==> src/rtl/wifi_tx_pkg.sv <==
// Shared constants and read-FSM encoding for the WIFI TX cyclic-prefix buffer.
package wifi_tx_pkg;

    localparam int DATA = 24;
    localparam int N    = 64;
    localparam int CP   = 16;
    localparam int AW   = 6;

    localparam logic [AW-1:0] CP_START = AW'(N - CP);
    localparam logic [AW-1:0] LAST     = AW'(N - 1);

    typedef enum logic [1:0] {
        S_IDLE = 2'd0,
        S_CP   = 2'd1,
        S_BODY = 2'd2
    } rd_state_e;

endpackage

==> src/rtl/tx_bank_ram.sv <==
// Two-bank sample RAM: synchronous write, registered read with enable.
module tx_bank_ram
    import wifi_tx_pkg::*;
(
    input  logic            clk,
    input  logic            reset,
    input  logic            we,
    input  logic [AW:0]     waddr,
    input  logic [DATA-1:0] wdata,
    input  logic            re,
    input  logic [AW:0]     raddr,
    output logic [DATA-1:0] rdata
);

    logic [DATA-1:0] mem [2*N];
    logic [DATA-1:0] rdata_q;

    always_ff @(posedge clk) begin
        if (we) begin
            mem[waddr] <= wdata;
        end
    end

    always_ff @(posedge clk or negedge reset) begin
        if (!reset) begin
            rdata_q <= '0;
        end else if (re) begin
            rdata_q <= mem[raddr];
        end
    end

    assign rdata = rdata_q;

endmodule

==> src/rtl/cp_insert_buffer_tx.sv <==
// Ping-pong TX buffer emitting each 64-sample symbol as CP(48..63) + body(0..63).
// Optional sticky write-drop flag: define CP_TX_OVERFLOW_FLAG_EN.
module cp_insert_buffer_tx
    import wifi_tx_pkg::*;
(
    input  logic            clk,
    input  logic            reset,
    input  logic            we,
    input  logic [DATA-1:0] data_in,
    output logic            in_ready,
    input  logic            re,
    output logic [DATA-1:0] data_out,
    output logic            valid_out,
    output logic            sym_start,
    output logic            overflow
);

    rd_state_e     state_q, state_d;
    logic          wr_bank_q, wr_bank_d;
    logic          rd_bank_q, rd_bank_d;
    logic [1:0]    full_q, full_d;
    logic [AW-1:0] wr_cnt_q, wr_cnt_d;
    logic [AW-1:0] rd_cnt_q, rd_cnt_d;
    logic          valid_q, valid_d;
    logic          sym_q, sym_d;
    logic          wr_acc;
    logic          rd_fire;

    assign in_ready = !full_q[wr_bank_q];
    assign wr_acc   = we && in_ready;
    assign rd_fire  = (state_q != S_IDLE) && re;

    always_comb begin
        state_d   = state_q;
        wr_bank_d = wr_bank_q;
        rd_bank_d = rd_bank_q;
        full_d    = full_q;
        wr_cnt_d  = wr_cnt_q;
        rd_cnt_d  = rd_cnt_q;
        valid_d   = rd_fire;
        sym_d     = rd_fire && (state_q == S_CP) && (rd_cnt_q == CP_START);

        if (wr_acc) begin
            wr_cnt_d = wr_cnt_q + 1'b1;
            if (wr_cnt_q == LAST) begin
                full_d[wr_bank_q] = 1'b1;
                wr_bank_d         = ~wr_bank_q;
                wr_cnt_d          = '0;
            end
        end

        unique case (state_q)
            S_IDLE: begin
                if (full_q[rd_bank_q]) begin
                    state_d  = S_CP;
                    rd_cnt_d = CP_START;
                end
            end
            S_CP: begin
                if (re) begin
                    rd_cnt_d = rd_cnt_q + 1'b1;
                    if (rd_cnt_q == LAST) begin
                        state_d  = S_BODY;
                        rd_cnt_d = '0;
                    end
                end
            end
            S_BODY: begin
                if (re) begin
                    rd_cnt_d = rd_cnt_q + 1'b1;
                    if (rd_cnt_q == LAST) begin
                        full_d[rd_bank_q] = 1'b0;
                        rd_bank_d         = ~rd_bank_q;
                        // Back-to-back symbols skip IDLE so there is no gap
                        if (full_q[~rd_bank_q]) begin
                            state_d  = S_CP;
                            rd_cnt_d = CP_START;
                        end else begin
                            state_d  = S_IDLE;
                            rd_cnt_d = '0;
                        end
                    end
                end
            end
            default: begin
                state_d = S_IDLE;
            end
        endcase
    end

    always_ff @(posedge clk or negedge reset) begin
        if (!reset) begin
            state_q   <= S_IDLE;
            wr_bank_q <= 1'b0;
            rd_bank_q <= 1'b0;
            full_q    <= '0;
            wr_cnt_q  <= '0;
            rd_cnt_q  <= '0;
            valid_q   <= 1'b0;
            sym_q     <= 1'b0;
        end else begin
            state_q   <= state_d;
            wr_bank_q <= wr_bank_d;
            rd_bank_q <= rd_bank_d;
            full_q    <= full_d;
            wr_cnt_q  <= wr_cnt_d;
            rd_cnt_q  <= rd_cnt_d;
            valid_q   <= valid_d;
            sym_q     <= sym_d;
        end
    end

    tx_bank_ram u_ram (
        .clk   (clk),
        .reset (reset),
        .we    (wr_acc),
        .waddr ({wr_bank_q, wr_cnt_q}),
        .wdata (data_in),
        .re    (rd_fire),
        .raddr ({rd_bank_q, rd_cnt_q}),
        .rdata (data_out)
    );

    assign valid_out = valid_q;
    assign sym_start = sym_q;

`ifdef CP_TX_OVERFLOW_FLAG_EN
    logic ovf_q, ovf_d;

    assign ovf_d = ovf_q || (we && !in_ready);

    always_ff @(posedge clk or negedge reset) begin
        if (!reset) begin
            ovf_q <= 1'b0;
        end else begin
            ovf_q <= ovf_d;
        end
    end

    assign overflow = ovf_q;
`else
    assign overflow = 1'b0;
`endif

endmodule

==> config.mk <==
export PLATFORM = asap7
export DESIGN_NAME = cp_insert_buffer_tx
export DESIGN_NICKNAME = d
export VERILOG_FILES = /design/src/rtl/wifi_tx_pkg.sv /design/src/rtl/tx_bank_ram.sv /design/src/rtl/cp_insert_buffer_tx.sv
export SDC_FILE = /design/constraint.sdc
export NUM_CORES = 2
export LEC_CHECK = 0
export ABC_AREA = 0
export BUFFER_PORTS_ARGS = -buffer_cell BUFx4_ASAP7_75t_R
export CORE_AREA = 1 1 69.9 121.7
export CORNER = BC
export CTS_BUF_LIST = BUFx16f_ASAP7_75t_R
export CTS_CLUSTER_DIAMETER = 8
export CTS_CLUSTER_SIZE = 8
export DETAILED_ROUTE_END_ITERATION = 8
export DIE_AREA = 0 0 70.9 122.7
export PLACE_DENSITY = 0.52
export SLEW_MARGIN = 15
export SYNTH_ARGS = -nofsm -noshare
export SYNTH_HDL_FRONTEND = slang
export SYNTH_SLANG_ARGS = --single-unit
==> constraint.sdc <==
# times in ps, capacitances in fF
create_clock -name clk -period 660 [get_ports clk]
set_clock_uncertainty 15 [all_clocks]
set_input_delay 132 -clock clk [delete_from_list [all_inputs] [get_ports clk]]
set_output_delay 132 -clock clk [all_outputs]
set_load 5 [all_outputs]
==> reports/results.tsv <==
stage	metric	value	unit
status	status	complete, but fails checks	
status	failing checks	max-slew violations	
route	Iteration-0 DRC Markers	3046	
clock_network	Clk Latency, worst-skew pair	111	ps
power_and_ir_drop	Comb pwr share	1.0	%
synthesis	#FFs+latches synth	3116	
critical_path	Max Fanout on Critical Path	110	
layout	commonest non-fill, non-tap cells in the layout	DFFHQNx1, AO21x1, NOR2x1	
critical_path	Worst path max stage delay	69	ps
critical_path	Critical Path Sink Type	flop	
timing	setup_tns	0	ps
route	via count	139234	
layout	most common cell after layout, fill and taps aside	DFFHQNx1	
timing	final hold violations	0	
power_and_ir_drop	peak supply drop	4.15	mV
route	DR DRC count	0	
synthesis	ys flop type	DFFHQNx1	
layout	Area Overhead vs Synth	5.74	%
die	I/O Pins	56	
clock_network	# Post-CTS Setup Buffers	0	
timing	measured slew at the worst slew-check pin	324	ps
power_and_ir_drop	Pleak	1570	nW
grt	vias in the first global route	121469	
power_and_ir_drop	Clk pwr share	56.3	%
critical_path	critical path class	flop to flop	
die	num rows	446	
synthesis	post-synthesis adder-cell area fraction	0	%
synthesis	compound-cell area share of the yosys netlist	25.5	%
grt	first-pass GRT wire length	81100	um
timing	count of final setup violators	0	
timing	crit share post-route	82.0	%
layout	fin cells	17201	
placement	Post-DP HPWL	36500	um
timing	Max Clk Rate	1.85	GHz
clock_network	H-Tree Depth	5	
critical_path	WP data arrival	616	ps
grt	pin count of the biggest net entering global routing	132	
synthesis	Syn Area/Cell	0.126	um^2
clock_network	clock sink count	3116	
synthesis	Yosys warning count	1	
grt	GRT overflow	0	
synthesis	xor/xnor cell area share of the yosys netlist	0.0775	%
layout	nets@finish	15836	
critical_path	CP Launch Type	flop	
route	DR pass1 iterations	7	
die	Die Wd	70.9	um
clock_network	clock buffer depth	4	
grt	Total Routing Usage GR	7.69	%
timing	max_slew headroom	-1.30	%
clock_network	cts repair resizes	0	
synthesis	Async SR Flop Fraction	1.41	%
clock_network	total CTS buffers	427	
route	antenna viol nets, final	0	
synthesis	Mapped Area	2070	um^2
layout	Filler cells	34962	
placement	gp weighted congestion	0.558	
synthesis	Seq/Total Area, Yosys	44.1	%
placement	placed cells	16706	
power_and_ir_drop	Pwr per Cell Area	7630	nW/um^2
route	Vias/cell	8.09	
synthesis	post-synthesis simple-gate area fraction	21.6	%
placement	I/O Buffers	54	
critical_path	slowest cell on the critical path	OA211x2	
route	drt wl/cell	3.39	um
die	core area	8290	um^2
power_and_ir_drop	Sw Share	20.9	%
route	WL final	58300	um
synthesis	Gate Count Post-Synth	16475	
clock_network	Root Driver	BUFx16f	
critical_path	CP Cell Sequence	BUFx6f, BUFx6f, OA211x2, OA21x2, OR4x1, AND3x1, OR4x1, OA211x2	
die	Die ar.	8700	um^2
critical_path	Critical Path RT	735	ps
layout	antenna cells	0	
timing	Period minus WS final	541	ps
critical_path	reg2reg path depth	8	
power_and_ir_drop	P_int	0.0132	W
power_and_ir_drop	Flop pwr share	42.7	%
die	die height	123	um
layout	share of layout cells above drive strength 1	19.7	%
clock_network	CTS tree	done	
synthesis	main combinational cell family by area after synthesis	compound AO/OA/AOI/OAI gates	
die	Starting Density	25.0	%
power_and_ir_drop	Sw Pwr	0.00349	W
worst_hold_path	Worst Hold Path Cells	2	
clock_network	clk slew on worst S/H paths	8	ps
timing	RSZ-0062 raised after global routing	false	
run	maxcap violations	0	
worst_hold_path	worst hold path class	flop to flop	
timing	Pins Over Slew Limit	35	
synthesis	number of distinct library cells after synthesis	33	
-- power by group through the flow --
stage | Combinational (W) | Clock [W] | Sequential, W
after floorplan | 0.000131 | 0 | 0.00730
after global placement | 0.000172 | 0 | 0.00730
after detailed placement | 0.000174 | 0 | 0.00730
after CTS | 0.000174 | 0.00951 | 0.00712
after global routing | 0.000185 | 0.00974 | 0.00711
final | 0.000175 | 0.00940 | 0.00712
-- logic make-up (layout without fill, tap and decap cells) --
| kind of cell | Yosys count | after routing |
|---|---|---|
| xor gates and xnor gates | 10 | 10 |
| DFF | 3116 | 3116 |
| and+or+nand+nor | 5076 | 5076 |
| AOI/OAI and AO/OA | 5253 | 5253 |
| buffers and inverters | 3018 | 2361 |
| other | 2 | 45 |
-- flip-flops by register name (all words and copies together) (netlist names) --
register and cells:
u_ram.mem 3072, state_q 2, rd_bank_q 1, sym_start 1, valid_out 1, full_q 2
wr_cnt_q 6, wr_bank_q 1, u_ram.rdata 24, rd_cnt_q 6
-- cells in the mapped netlist, types with 2 or more instances --
master,instances,area share [%]
DFFASRHQNx1,44,0.81
XNOR2x2,10,0.077
AND2x2,76,0.32
OA33x2,192,1.4
NAND2x1,1385,5.9
AND3x1,260,1.1
NOR2x1,3016,13
AO221x1,96,0.68
OR2x2,185,0.78
OR3x1,3,0.013
AND4x1,5,0.025
OAI21x1,183,1.0
BUFx4f,7,0.039
INVx1,1398,3.0
BUFx12f,2,0.025
INVx2,2,0.0056
DFFHQNx1,3072,43
BUFx2,1477,5.2
AO21x1,3064,13
BUFx6f,7,0.049
OA211x2,1370,7.7
OR4x1,144,0.71
BUFx3,125,0.53
OA21x2,343,1.7
-- area by class of cell --
type | instances | area [um^2] | area share (%)
Tap cell | 1340 | 39.1 | 1.79
Clock inverter | 46 | 7.16 | 0.327
Sequential cell | 3116 | 912 | 41.7
Timing Repair Buffer | 479 | 51.3 | 2.34
Inverter | 1400 | 61.4 | 2.81
Multi-Input combinational cell | 10339 | 975 | 44.6
Clock buffer | 436 | 140 | 6.39
Tie cell | 45 | 1.97 | 0.0899
-- worst max-delay path: cells and delay by family, from the launching register on --
kind                   cells  cell delay, ps
AO/OA/AOI/OAI              3             135
AND/OR/NAND/NOR            3              97
buffers and inverters      2              72
flip-flops                 1              56
-- path summary, 6_finish.rpt --
| kind | startpoint | slack (ps) | to |
|---|---|---|---|
| worst max-delay path | rd_cnt_q[1] | 119 | u_ram.rdata[3] |
| worst min-delay path | u_ram.mem[31][17] | 29 | u_ram.mem[31][17] |
| worst max register to register | rd_cnt_q[1] | 119 | u_ram.rdata[3] |
| worst min register to register | u_ram.mem[31][17] | 29 | u_ram.mem[31][17] |
| max in group asynchronous | reset | 515 | u_ram.rdata[1] |
| min in group asynchronous | reset | 58 | u_ram.rdata[0] |
-- per-stage QoR --
step / power (W) / hold WS, ps / setup slack [ps] / util [%] / instance area [um^2]
finish: 0.0167 / 29.3 / 119 / 26.4 / 2190
global route: 0.0170 / 30.6 / 141 / 26.4 / 2190
CTS: 0.0168 / 8.98 / 149 / 26.4 / 2190
detailed placement: 0.00747 / 28.8 / 165 / 24.6 / 2040
global placement: 0.00747 / 28.9 / 163 / 24.6 / 2040
floorplan: 0.00743 / 28.0 / 343 / - / 2070
-- timing repair --
action	CTS	global route
hold buffers	3	0
endpoints found under the setup margin	0	0
endpoints found under the hold margin	2	0
-- layer usage --
layer  vias up  track usage [%]  wire length, um
M1       53037                -                -
M2       79875             15.5            20700
M3        5529             18.6            32500
M4         791             1.13             3530
M5           2             1.39             1480
M6           0                0                2
M7           -                0                0
(Power assumes the default switching activity.)
